### src/rtl/instr_fetch.sv
// Instruction fetch unit: assembles big-endian 32-bit words from a byte-wide
// instruction memory (one byte per cycle) and queues them with their byte
// address. A redirect input flushes the queue and restarts fetching.
// Optional feature macro FETCH_PREDECODE_EN: j/jal opcodes in a pushed word
// steer the next fetch address, and the entry is tagged pred_taken.
module instr_fetch #(
   parameter int unsigned DEPTH    = 4,
   parameter logic [7:0]  RESET_PC = 8'd0
) (
   input  logic        clk,
   input  logic        rst_n,
   output logic [7:0]  mem_addr,
   input  logic [7:0]  mem_data,
   output logic [31:0] instr,
   output logic [7:0]  instr_pc,
   output logic        instr_valid,
   input  logic        instr_ready,
   input  logic        redirect,
   input  logic [7:0]  redirect_pc,
   output logic [3:0]  fifo_count,
   output logic        pred_taken
);

   localparam int unsigned AW      = $clog2(DEPTH);
   localparam logic [3:0]  DEPTH_C = 4'(DEPTH);

   typedef enum logic {ST_ASM, ST_WAIT} state_e;

   state_e        state_q, state_d;
   logic [1:0]    cnt_q, cnt_d;
   logic [7:0]    fetch_pc_q, fetch_pc_d;
   logic [23:0]   buf_q, buf_d;
   logic [AW-1:0] wr_ptr_q, wr_ptr_d, rd_ptr_q, rd_ptr_d;
   logic [3:0]    count_q, count_d;
   logic [7:0]    qpc_q   [DEPTH];
   logic [7:0]    qpc_d   [DEPTH];
   logic [31:0]   qword_q [DEPTH];
   logic [31:0]   qword_d [DEPTH];
`ifdef FETCH_PREDECODE_EN
   logic          qpred_q [DEPTH];
   logic          qpred_d [DEPTH];
   logic          is_jump;
`endif

   logic          assembling;
   logic          push;
   logic          pop;
   logic [31:0]   word;
   logic [7:0]    next_pc;

   assign instr_valid = (count_q != 4'd0);
   assign mem_addr    = fetch_pc_q + {6'b0, cnt_q};
   assign fifo_count  = count_q;
   assign instr       = instr_valid ? qword_q[rd_ptr_q] : '0;
   assign instr_pc    = instr_valid ? qpc_q[rd_ptr_q] : '0;
`ifdef FETCH_PREDECODE_EN
   assign pred_taken  = instr_valid ? qpred_q[rd_ptr_q] : 1'b0;
`else
   assign pred_taken  = 1'b0;
`endif

   // Next-state: byte assembly, queue push/pop and redirect flush
   always_comb begin
      // A WAIT cycle with room in the queue doubles as the cnt=0 byte read,
      // so assembly resumes in the very cycle after a pop frees a slot.
      assembling = (state_q == ST_ASM) || (count_q < DEPTH_C);
      word       = {buf_q, mem_data};
      push       = assembling && (cnt_q == 2'd3) && !redirect;
      pop        = instr_valid && instr_ready && !redirect;
`ifdef FETCH_PREDECODE_EN
      is_jump    = (word[31:26] == 6'b010101) || (word[31:26] == 6'b010110);
      next_pc    = is_jump ? {word[5:0], 2'b00} : fetch_pc_q + 8'd4;
`else
      next_pc    = fetch_pc_q + 8'd4;
`endif
      state_d    = state_q;
      cnt_d      = cnt_q;
      fetch_pc_d = fetch_pc_q;
      buf_d      = buf_q;
      wr_ptr_d   = wr_ptr_q;
      rd_ptr_d   = rd_ptr_q;
      count_d    = count_q;
      qpc_d      = qpc_q;
      qword_d    = qword_q;
`ifdef FETCH_PREDECODE_EN
      qpred_d    = qpred_q;
`endif
      if (redirect) begin
         state_d    = ST_ASM;
         cnt_d      = 2'd0;
         fetch_pc_d = redirect_pc;
         wr_ptr_d   = '0;
         rd_ptr_d   = '0;
         count_d    = 4'd0;
      end else begin
         if (assembling) begin
            cnt_d = cnt_q + 2'd1;
            case (cnt_q)
               2'd0:    buf_d[23:16] = mem_data;
               2'd1:    buf_d[15:8]  = mem_data;
               2'd2:    buf_d[7:0]   = mem_data;
               default: buf_d        = buf_q;
            endcase
         end
         if (push) begin
            qpc_d[wr_ptr_q]   = fetch_pc_q;
            qword_d[wr_ptr_q] = word;
`ifdef FETCH_PREDECODE_EN
            qpred_d[wr_ptr_q] = is_jump;
`endif
            wr_ptr_d          = wr_ptr_q + 1'b1;
            fetch_pc_d        = next_pc;
         end
         if (pop) begin
            rd_ptr_d = rd_ptr_q + 1'b1;
         end
         count_d = count_q + {3'b0, push} - {3'b0, pop};
         if (push && (count_d == DEPTH_C)) begin
            state_d = ST_WAIT;
         end else if (assembling) begin
            state_d = ST_ASM;
         end else begin
            state_d = ST_WAIT;
         end
      end
   end

   // State registers with synchronous active-low reset
   always_ff @(posedge clk) begin
      if (!rst_n) begin
         state_q    <= ST_ASM;
         cnt_q      <= 2'd0;
         fetch_pc_q <= RESET_PC;
         buf_q      <= '0;
         wr_ptr_q   <= '0;
         rd_ptr_q   <= '0;
         count_q    <= 4'd0;
         for (int unsigned i = 0; i < DEPTH; i++) begin
            qpc_q[i]   <= '0;
            qword_q[i] <= '0;
`ifdef FETCH_PREDECODE_EN
            qpred_q[i] <= 1'b0;
`endif
         end
      end else begin
         state_q    <= state_d;
         cnt_q      <= cnt_d;
         fetch_pc_q <= fetch_pc_d;
         buf_q      <= buf_d;
         wr_ptr_q   <= wr_ptr_d;
         rd_ptr_q   <= rd_ptr_d;
         count_q    <= count_d;
         qpc_q      <= qpc_d;
         qword_q    <= qword_d;
`ifdef FETCH_PREDECODE_EN
         qpred_q    <= qpred_d;
`endif
      end
   end

endmodule
### config.mk
export PLATFORM = ihp-sg13g2
export DESIGN_NAME = instr_fetch
export DESIGN_NICKNAME = d
export VERILOG_FILES = /design/src/rtl/instr_fetch.sv
export SDC_FILE = /design/constraint.sdc
export NUM_CORES = 1
export LEC_CHECK = 0
export ABC_AREA = 1
export BUFFER_PORTS_ARGS = -buffer_cell sg13g2_buf_2
export CAP_MARGIN = 0
export CORE_MARGIN = 20
export CORE_UTILIZATION = 55
export DETAILED_ROUTE_END_ITERATION = 8
export GPL_ROUTABILITY_DRIVEN = 0
export MAX_ROUTING_LAYER = Metal4
export PLACE_DENSITY = 0.8
export RECOVER_POWER = 25
export SYNTH_ARGS = -nofsm -noshare
export SYNTH_HDL_FRONTEND = slang
export SYNTH_SLANG_ARGS = --single-unit
### constraint.sdc
create_clock -name clk -period 1.5 [get_ports clk]
set_input_delay 0.225 -clock clk [delete_from_list [all_inputs] [get_ports clk]]
set_output_delay 0.225 -clock clk [all_outputs]
set_load 0.02 [all_outputs]
; Word level (Yosys, flattened, before mapping)
; Index checks and enable logic that the tools add are counted.
[totals]
regBits = 203
[classes]
n_addsub = 7
order_cmp = 4
eq_ne = 4
muxes = 18
bitwise = 5
n_reduce_logical = 16
[ops]
columns = cell, n
row1 = $bwmux W128, 1
row2 = $mux W32, 4
row3 = $bmux W32 S2, 1
row4 = $demux W32 S2, 1
row5 = $mux W8, 6
row6 = $bwmux W32, 1
row7 = $bmux W8 S2, 1
row8 = $demux W8 S2, 1
row9 = $reduce_and A3 Y1, 3
row10 = $add A8 B2 Y8, 1
row11 = $add A8 B3 Y8 const B, 1
row12 = $add A2 B1 Y2 const B, 3
row13 = $ge A3 B3 Y1 const B, 2
row14 = $logic_and A1 B1 Y1, 6
row15 = $not A2 Y3, 2
row16 = $add A4 B1 Y4, 1
row17 = $eq A2 B2 Y1 const B, 2
row18 = $eq A4 B3 Y1 const B, 1
row19 = $lt A4 B3 Y1 const B, 1
row20 = $reduce_bool A4 Y1, 1
row21 = $sub A4 B1 Y4, 1
row22 = $lt A3 B1 Y1 const B, 1
row23 = $not A1 Y1, 3
row24 = $eq A2 B1 Y1 const B, 1
row25 = other kinds (7), 8

; Logic depth before layout (Yosys ltp)
; Gate-level depths: netlist (run 1).
[depth]
word_depth = 9
mapped_depth = 14
mapped_depth_nobuf = 13

; Worst setup path after synthesis (run 1)
; No wires, ideal clock.
[synth_timing]
path_kind = reg-to-reg
startpoint = register count_q[2], in the netlist fifo_count[2]
endpoint = register state_q
setup_time_ns = 0.125
arrival_ns = 1.200
t_required_ns = 1.375
path_slack_ns = 0.176
stages_incl_launch_ff = 14
period_less_slack_ns = 1.324
cell_sequence = dfrbpq_1 > buf_8 > nor2_2 > nand2_1 > nand2b_2 > inv_1 > nand2_2 > nand2_2 > xnor2_1 > nor2_1 > nand2_2 > a21oi_2 > nand2_2 > a21oi_2
[synth_via]
elab_cells_between_ends = 13
[synth_rtl]
columns = element, line_no
row1 = start: declaration, 34  ; logic [3:0] count_q, count_d;
row2 = start signal: assignment, 152  ; count_q <= count_d;
row3 = $reduce_bool A4 Y1, 51  ; assign instr_valid = (count_q != 4'd0);
row4 = via instr_valid, 16  ; output logic instr_valid,
row5 = $logic_and A1 B1 Y1 (2 in a row), 69  ; pop = instr_valid && instr_ready && !redirect;
row6 = $sub A4 B1 Y4, 117  ; count_d = count_q + {3'b0, push} - {3'b0, pop};
row7 = $eq A4 B3 Y1, 118  ; if (push && (count_d == DEPTH_C)) begin
row8 = $logic_and A1 B1 Y1, 118
row9 = $mux W1, 118
row10 = end signal: assignment, 146  ; state_q <= state_d;
row11 = end: declaration, 29  ; state_e state_q, state_d;
; The timed path passes the listed nets, and every way through them passes these cells.
; A chain may end at the register's enable or synchronous reset.

; Worst setup path after layout (run 1)
[layout_timing]
startpoint = register fetch_pc_q[2]
endpoint = output port mem_addr[4]
[layout_via]
elab_chain_cells = 1
[layout_lines]
columns = element, line_no
row1 = start: declaration, 31  ; logic [7:0] fetch_pc_q, fetch_pc_d;
row2 = start signal: assignment, 148  ; fetch_pc_q <= fetch_pc_d;
row3 = $add A8 B2 Y8, 52  ; assign mem_addr = fetch_pc_q + {6'b0, cnt_q};
row4 = end: declaration, 12  ; output logic [7:0] mem_addr,
; No other way between the ends.

==> flow_summary.yaml, run 1 <==
run_status:
  status: "finished clean"
timing:
  finalHoldViolations: 0
  timing.final.ws_setup_ps: 59.61
  rsz0062_at_grt: "true"
  holdWs_ps: 99.34
  post-route-min-period_ps: 1440
  relSlewSlack: 0.8898
  drv_fanout: 0
  max_freq_ghz: 0.6943
  setup_violations: 0
  fin_skew_ps: 11.48
  min_period_over_period: 0.9603
  tightest_slew_ps: 276.3
  maxSlewViolCount: 0
floorplan:
  placementRows: 47
  tap_cells: 0
  dieArea_um2: 49270
  ios: 74
  initial_utilization: 0.5650
  die_h_um: 222.0
  die_w_um: 222.0
  core_area_um2: 32230
clock_tree:
  hold_buffers: 0
  clk_path_buf_depth: 3
  numCtsBuffers: 31
  path_clk_slew_ps: 30
  ctsRootBufferMaster: "buf_8"
  cts_tree: "built"
  cts.sinks: 203
  clock_latency_ps: 300
  cts_htree_levels: 2
power:
  p_per_area_nw_per_um2: 547.2
  irDropWorstVdd_v: 0.006970
  p_leak_nw: 739.9
  p_total_w: 0.01242
finish:
  drive_gt1_frac: 0.1437
  fin_nets: 1571
  finalNonFillerCells: 1552
  final_common_cell: "a21oi_1"
  syn2layout_area_growth_pct: 24.58
  final_cell_mix: "a21oi_1 (298), o21ai_1 (269), tiehi (203)"
  num_antenna_cells: 0
  final_area_um2: 22690
place:
  post-place-ws_ps: 0.03386
  placed_area_um2: 20670
  place_hpwl_um: 27840
  dp.cells: 1504
  io_buffers: 72
routing:
  first_pass_iters: 5
  drt-initial-drc-count: 617
  vias: 8995
  routed_wl_um: 37430
  drc: 0
  antenna_left: 0
  viasPerCell: 5.796
  wire_per_inst_um: 24.11
synth:
  ys_top_cells_by_area: "dfrbpq_1 (55%), a21oi_1 (16%), o21ai_1 (13%), inv_1 (5.4%), buf_1 (3.6%)"
  synth_top_area_frac: 0.5461
  synthCells: 1182
  synth_cell_type_count: 29
  synth_warnings: 1
  syn_avg_cell_area_um2: 15.41
  yosys_register_bits: 203
  syn_area_um2: 18210
  ys_seq_area_frac: 0.5461
  synth_area_leader_cell: "dfrbpq_1"
flow_run:
  cap_violations: 0
min_path:
  hp-class: "in2reg"
worst_setup_path:
  cp-end-kind: "output pin"
  crit_type: "reg2out"
  cp.required_ps: 1270
  path_max_fanout: 6
  startpoint_type: "flop"
  arrival_ps: 1220
grt:
  antenna_found_initial: 0
  grt_pass1_vias: 8916
  grt.total_usage: 0.1379
  grt_pass1_wl_um: 58350
  grt_max_degree: 9
  overflow: 0
## metrics by stage
| step | setup TNS (ps) | utilization |
|---|---|---|
| floorplan | 0 | - |
| global placement | 0 | 0.6411 |
| detailed placement | 0 | 0.6411 |
| CTS | -3.674 | 0.6904 |
| global route | -71.31 | 0.7038 |
| finish | 0 | 0.7038 |
## timing repair
action	in CTS	in global routing
cloned	0	0
gates resized for setup	41	73
endpoints found under the hold margin	0	0
setup buffers	5	10
pin swaps	4	15
setup endpoints to repair	48	133
## power breakdown
group / internal, W / switching (W)
clock: 0.00303 / 0.00158
combinational: 0.0000963 / 0.000269
sequential: 0.00740 / 0.0000407
## worst max-delay path, cell delays in order, from the launching register on
cell	delay [ps]
dfrbpq_1	190
buf_1	200
inv_1	160
nor2_2	90
a21oi_1	70
a21oi_1	80
buf_2	120
## kinds of logic after synthesis
| logic type | Yosys count | share of synthesized area |
|---|---|---|
| xor gates and xnor gates | 12 | 0.009565 |
| muxes | 1 | 0.0009963 |
| other | 2 | 0.0007971 |
| AOI/OAI and AO/OA | 593 | 0.2970 |
| DFF | 203 | 0.5461 |
| and+or+nand+nor | 77 | 0.03716 |
| buffers and inverters | 294 | 0.1084 |
## synth_stat cells
library cell  count
a21oi_1         316
a21oi_2           3
a221oi_1          1
a22oi_1           4
and2_1            1
buf_1            91
buf_2             9
buf_4            10
buf_8             4
dfrbpq_1        203
inv_1           179
inv_8             1
mux2_1            1
nand2_1          18
nand2_2          10
nand2b_1          2
nand2b_2          2
nand3_1          10
nor2_1           19
nor2_2            3
nor2b_1           2
nor2b_2           1
nor3_1            8
nor3_2            1
o21ai_1         269
tiehi             1
tielo             1
xnor2_1           8
xor2_1            4
## layout make-up
type,count,area (µm²)
sequential,203,9956
timing repair buffer,248,2402
tie,204,1481
clock buffer,34,1433
multi-input combinational,683,6408
inverter,180,1007
fill,1490,9547
## sequential cells by signal, summed over array words and instances (netlist names), 2 cells and up
name,count
fetch_pc_q,8
rd_ptr_q,2
wr_ptr_q,2
qword_q,128
fifo_count,4
buf_q,24
qpc_q,32
cnt_q,2
## worst paths after layout
path	slack, ps	start	end	depth (start not counted)
max	60	fetch_pc_q[2]	mem_addr[4]	6
min	100	redirect_pc[0]	fetch_pc_q[0]	3
max reg2reg	100	cnt_q[0]	qword_q[56]	8
min reg2reg	290	qword_q[116]	qword_q[116]	2
## per-layer routing
layer / wire (µm) / GRT usage / vias to the layer above
Metal1: - / - / 4655
Metal2: 20390 / 0.2615 / 4075
Metal3: 15520 / 0.1464 / 265
Metal4: 1515 / 0.003602 / 0
Metal5: 0 / - / -
(Power assumes the default switching activity.)
==> run 2, diff against run 1 <==
--- a/config.mk
+++ b/config.mk
@@ -10,6 +10,7 @@
 export CAP_MARGIN = 0
 export CORE_MARGIN = 20
 export CORE_UTILIZATION = 55
+export CTS_BUF_LIST = sg13g2_buf_4
 export DETAILED_ROUTE_END_ITERATION = 8
 export GPL_ROUTABILITY_DRIVEN = 0
 export MAX_ROUTING_LAYER = Metal4
==> run 2 against run 1 <==
  * Worst hold slack got worse by 52 ps
  * Highest routed layer unchanged
  * Critical path depth did not move
  * Flip-flop and latch count did not move
  * Worst setup slack got worse by 98 ps
  * Final cell count rose by 3.4%
  * Register-to-register slack got worse by 80 ps
  * Core utilization rose by 0.52 points
  * Sequential share of layout area fell by 0.32 points
  * Final area rose by 0.74%
  * Sequential power fell by 0.5%
  * First-iteration DRC count fell by 14%
  * The run now ends with negative setup slack unresolved
  * Largest power group unchanged
  * Non-clock buffer count rose by 21
==> flow_summary.yaml, run 2 (synthesis results as in run 1) <==
routing:
  first_pass_iters: 5
  drt-initial-drc-count: 529
  routed_wl_um: 38250
  antenna_left: 0
  drc: 0
  wire_per_inst_um: 23.83
  metal3_length_um: 16020
  viasPerCell: 5.781
  drt-metal2-wl_um: 20320
  wl_metal4_um: 1905
  vias: 9279
timing:
  rsz0062_at_grt: "true"
  setup_violations: 18
  finalHoldViolations: 0
  post-route-min-period_ps: 1538
  max_freq_ghz: 0.6501
  holdWs_ps: 47.14
  drv_fanout: 0
  tightest_slew_ps: 315.2
  maxSlewViolCount: 0
  fin_skew_ps: 24.84
  tns_ps: -276.4
  timing.final.ws_setup_ps: -38.31
  min_period_over_period: 1.026
  relSlewSlack: 0.8743
power:
  p_int_w: 0.008704
  p_clk_frac: 0.247
  comb_power_share: 0.037
  irDropWorstVdd_v: 0.007415
  p_leak_nw: 722.7
  switchingPower_w: 0.001627
  p_sw_frac: 0.1574
  seqPwrFrac: 0.717
  p_per_area_nw_per_um2: 452.0
clock_tree:
  cts.sinks: 203
  numCtsBuffers: 44
  ctsRootBufferMaster: "buf_4"
  clock_latency_ps: 390
  cts_tree: "built"
  clk_path_buf_depth: 3
  cts_htree_levels: 3
  path_clk_slew_ps: 50
finish:
  num_antenna_cells: 0
  fillCellCount: 1473
  fin_nets: 1605
  final_cell_mix: "a21oi_1 (274), o21ai_1 (269), tiehi (203)"
  finish.utilization: 0.7090
  syn2layout_area_growth_pct: 25.50
  regMostFlops: "qword_q"
  largest_reg_flops: 128
  drive_gt1_frac: 0.1670
  top_regs: "qword_q (128), qpc_q (32), buf_q (24)"
  final_common_cell: "a21oi_1"
place:
  io_buffers: 72
  place_hpwl_um: 27840
run_status:
  status: "finished, violations left"
  violations: "negative setup slack"
flow_run:
  cap_violations: 0
floorplan:
  tap_cells: 0
  ios: 74
  dieArea_um2: 49270
  core_area_um2: 32230
  placementRows: 47
  die_w_um: 222.0
  die_h_um: 222.0
  initial_utilization: 0.5650
grt:
  grt_max_degree: 9
  grt_pass1_vias: 8917
  grt_pass1_wl_um: 57980
  overflow: 0
  antenna_found_initial: 0
  grt.total_usage: 0.1371
worst_setup_path:
  cp-end-kind: "output pin"
  r2r_slack_ps: 20
  startpoint_type: "flop"
  crit_type: "reg2out"
  arrival_ps: 1310
  cp.required_ps: 1270
  path_max_fanout: 4
min_path:
  hp-class: "in2reg"
-- run 2: worst paths after layout --
kind | from | end | cells past startpoint
setup / recovery | fetch_pc_q[1] | mem_addr[3] | 6
hold / removal | redirect_pc[1] | fetch_pc_q[1] | 3
setup reg to reg | fifo_count[2] | qpc_q[29] | 9
hold reg to reg | qword_q[108] | qword_q[108] | 2
-- run 2: routing by layer --
layer	vias to the layer above	part of all wire	global-route usage
Metal1	4753	-	-
Metal2	4171	0.53	0.2589
Metal3	355	0.42	0.1477
Metal4	0	0.050	0.001891
Metal5	-	0	-
-- run 2: timing repair --
| item | CTS | global route |
|---|---|---|
| endpoints found under the hold margin | 1 | 0 |
| hold buffers | 1 | 0 |
| resized for setup | 74 | 98 |
| setup buffers | 14 | 23 |
| setup endpoints to repair | 48 | 104 |
| pin swaps | 10 | 31 |
-- run 2: worst max-delay path, stage by stage (launching register included) --
cell and delay [ps]:
dfrbpq_1 220, xor2_1 140, nor2b_2 130, a21oi_2 60, nor2_2 110, xor2_1 130
buf_2 130
-- run 2: power groups by stage --
stage	clock network [W]	logic [W]	registers, W
finish	0.00255	0.000377	0.00740
CTS	0.00257	0.000354	0.00740
floorplan	0	0.000249	0.00748
global placement	0	0.000329	0.00750
detailed placement	0	0.000339	0.00750
global route	0.00280	0.000418	0.00740
-- run 2: final cells by class --
type | instances | area, µm² | share of cell area
sequential | 203 | 9956 | 0.4356
multi-input combinational | 683 | 6532 | 0.2858
timing repair buffer | 269 | 3066 | 0.1342
tie | 204 | 1481 | 0.06478
inverter | 180 | 1007 | 0.04406
clock buffer | 49 | 711.2 | 0.03112
clock inverter | 17 | 101.6 | 0.004446
-- run 2: stage by stage --
stage	setup WS (ps)	area [µm²]	total power (W)	cells
after floorplan	175.9	19680	0.007726	1384
after global placement	64.80	20670	0.007827	1504
after detailed placement	0.03386	20670	0.007838	1504
after CTS	-38.46	21940	0.01032	1585
after global routing	-136.7	22850	0.01061	1605
final	-38.31	22850	0.01033	1605
==> run 3, diff against run 2 <==
--- a/config.mk
+++ b/config.mk
@@ -5,7 +5,6 @@
 export SDC_FILE = /design/constraint.sdc
 export NUM_CORES = 1
 export LEC_CHECK = 0
-export ABC_AREA = 1
 export BUFFER_PORTS_ARGS = -buffer_cell sg13g2_buf_2
 export CAP_MARGIN = 0
 export CORE_MARGIN = 20
==> run 3 against run 2 <==
  * The run still ends with negative setup slack unresolved
  * Die area up 5.7%
  * Core utilization down 4.8 points
  * Sequential power about the same
  * Flip-flop and latch count unchanged
  * Critical path depth up 1
  * Maximum frequency down 2.4%
  * Largest cell class unchanged
==> flow_summary.yaml, run 3 <==
routing:
  drc: 0
  antenna_left: 0
  routed_wl_um: 33390
  drt-initial-drc-count: 271
  vias: 6856
  first_pass_iters: 4
  wire_per_inst_um: 26.69
  viasPerCell: 5.480
synth:
  syn_avg_cell_area_um2: 22.54
  synth_warnings: 1
  synth_common_cells: "and2_1 (231), dfrbpq_1 (203), mux2_1 (186)"
  synthMostInstantiatedCell: "and2_1"
  synth_ff_type: "dfrbpq_1"
  yosys_register_bits: 203
  synth_area_leader_cell: "dfrbpq_1"
  ys_seq_area_frac: 0.5107
  synthCells: 864
  syn_area_um2: 19470
  synth_cell_type_count: 38
  ys_top_cells_by_area: "dfrbpq_1 (51%), mux2_1 (17%), and2_1 (11%), mux4_1 (7.8%), buf_8 (3.4%)"
  synth_top_area_frac: 0.5107
min_path:
  hp-class: "in2reg"
run_status:
  status: "finished, violations left"
  violations: "negative setup slack"
worst_setup_path:
  critPathMaxStageDelay_ps: 210
  cp-end-kind: "output pin"
  crit_slowest_cell: "nor4_2"
  path_max_fanout: 6
  path_cells: "buf_8 > nor4_2 > inv_4 > buf_1 > buf_8 > and2_1 > buf_2"
  crit_family: "buffers and inverters"
  crit_type: "reg2out"
  startpoint_type: "flop"
  path_buf_inv: 5
  cp_common_cell: "buf_8"
  cp.required_ps: 1270
  arrival_ps: 1350
timing:
  post-route-min-period_ps: 1576
  relSlewSlack: 0.9015
  fin_skew_ps: 15.48
  drv_fanout: 0
  max_freq_ghz: 0.6347
  holdWs_ps: 66.60
  min_period_over_period: 1.050
  finalHoldViolations: 0
  rsz0062_at_grt: "true"
  setup_violations: 43
  tightest_slew_ps: 247.0
  timing.final.ws_setup_ps: -75.54
  tns_ps: -2107
  maxSlewViolCount: 0
place:
  io_buffers: 72
  dp.cells: 1152
  place_hpwl_um: 24260
grt:
  grt_pass1_wl_um: 51650
  grt.total_usage: 0.1180
  overflow: 0
  grt_max_degree: 9
  grt_pass1_vias: 7338
  antenna_found_initial: 0
floorplan:
  placementRows: 49
  tap_cells: 0
  core_area_um2: 34760
  ios: 74
  die_w_um: 228.2
  initial_utilization: 0.5602
  die_h_um: 228.2
  dieArea_um2: 52060
flow_run:
  cap_violations: 0
finish:
  fillCellCount: 1575
  top_regs: "qword_q (128), qpc_q (32), buf_q (24)"
  largest_reg_flops: 128
  seq_area_um2: 9954
  final_common_cell: "and2_1"
  syn2layout_area_growth_pct: 18.05
  regMostFlops: "qword_q"
  multi_input_area_um2: 8170
  fin_nets: 1253
  drive_gt1_frac: 0.1607
  num_antenna_cells: 0
  finalNonFillerCells: 1251
  final_cell_mix: "and2_1 (227), tiehi (203), dfrbpq_1 (198)"
clock_tree:
  cts_tree: "built"
  clk_path_buf_depth: 3
  ctsRootBufferMaster: "buf_4"
  clock_latency_ps: 370
  cts.sinks: 203
  numCtsBuffers: 45
  path_clk_slew_ps: 50
  cts_htree_levels: 3
power:
  p_per_area_nw_per_um2: 444.9
  p_leak_nw: 893.3
  irDropWorstVdd_v: 0.01022
## run 3: cell types whose count changed in the layout (fill, tap and decap cells not counted), sizes merged, moves of 10 or more
cell and delta:
mux2 +185, nand2 -16, o21ai -258, mux4 +40
nor2 -10, inv -174, buf -59, a21oi -310
and2 +231
## run 3: metal layers
metal	wire (µm)	GRT usage
Metal2	19050	0.2210
Metal3	13900	0.1291
Metal5	0	-
Metal4	427	0.0006785
## run 3: worst register-to-register path, stage by stage, from the launching register on
cell      delay [ps]
dfrbpq_2         200
buf_1            110
o21ai_1          180
nor2b_2          170
nand3_1          120
buf_4            120
buf_8             90
buf_1            120
mux2_1           160
and2_1            80
## run 3: repair_timing
item,4_1_cts,5_1_grt
pin swaps,1,4
setup buffers,12,23
hold buffers,0,0
cloned,0,0
endpoints found under the setup margin,47,141
gates resized for setup,46,20
## run 3: logic make-up (layout without fill, tap and decap cells)
family                 count (synthesis)  after routing  synth area share
AO/OA/AOI/OAI                         25             25           0.01304
multiplexers                         226            226            0.2516
other                                  2            204         0.0007454
flip-flops                           203            203            0.5107
buffers and inverters                 96            281           0.07016
XOR/XNOR                              21             21           0.01565
AND/OR/NAND/NOR                      291            291            0.1381
## run 3: layout make-up
| type | instances | area share |
|---|---|---|
| inverter | 7 | 0.001894 |
| tie | 204 | 0.06441 |
| multi-input combinational | 563 | 0.3554 |
| clock buffer | 49 | 0.03094 |
| sequential | 203 | 0.4330 |
| timing repair buffer | 209 | 0.1103 |
| clock inverter | 16 | 0.003947 |
## run 3: path summary, 6_finish.rpt
check | startpoint | depth (start not counted) | to | slack [ps]
setup / recovery | fifo_count[2] | 7 | instr_pc[1] | -80
hold / removal | redirect_pc[5] | 3 | fetch_pc_q[5] | 70
setup reg to reg | fifo_count[2] | 9 | qword_q[29] | 30
hold reg to reg | qpc_q[25] | 2 | qpc_q[25] | 390
## run 3: report_power, final
part           total, W  internal [W]  switching [W]
clock network   0.00253       0.00123        0.00130
registers       0.00738       0.00735      0.0000386
logic          0.000309      0.000106       0.000202
## run 3: metrics by stage
step,worst slack [ps],area (µm²),total power [W],utilization
floorplan,65.99,20940,0.007724,-
global placement,50.53,21370,0.007767,0.6146
detailed placement,33.23,21370,0.007772,0.6146
CTS,-67.24,22650,0.01023,0.6515
global route,-188.3,22990,0.01051,0.6613
finish,-75.54,22990,0.01023,0.6613
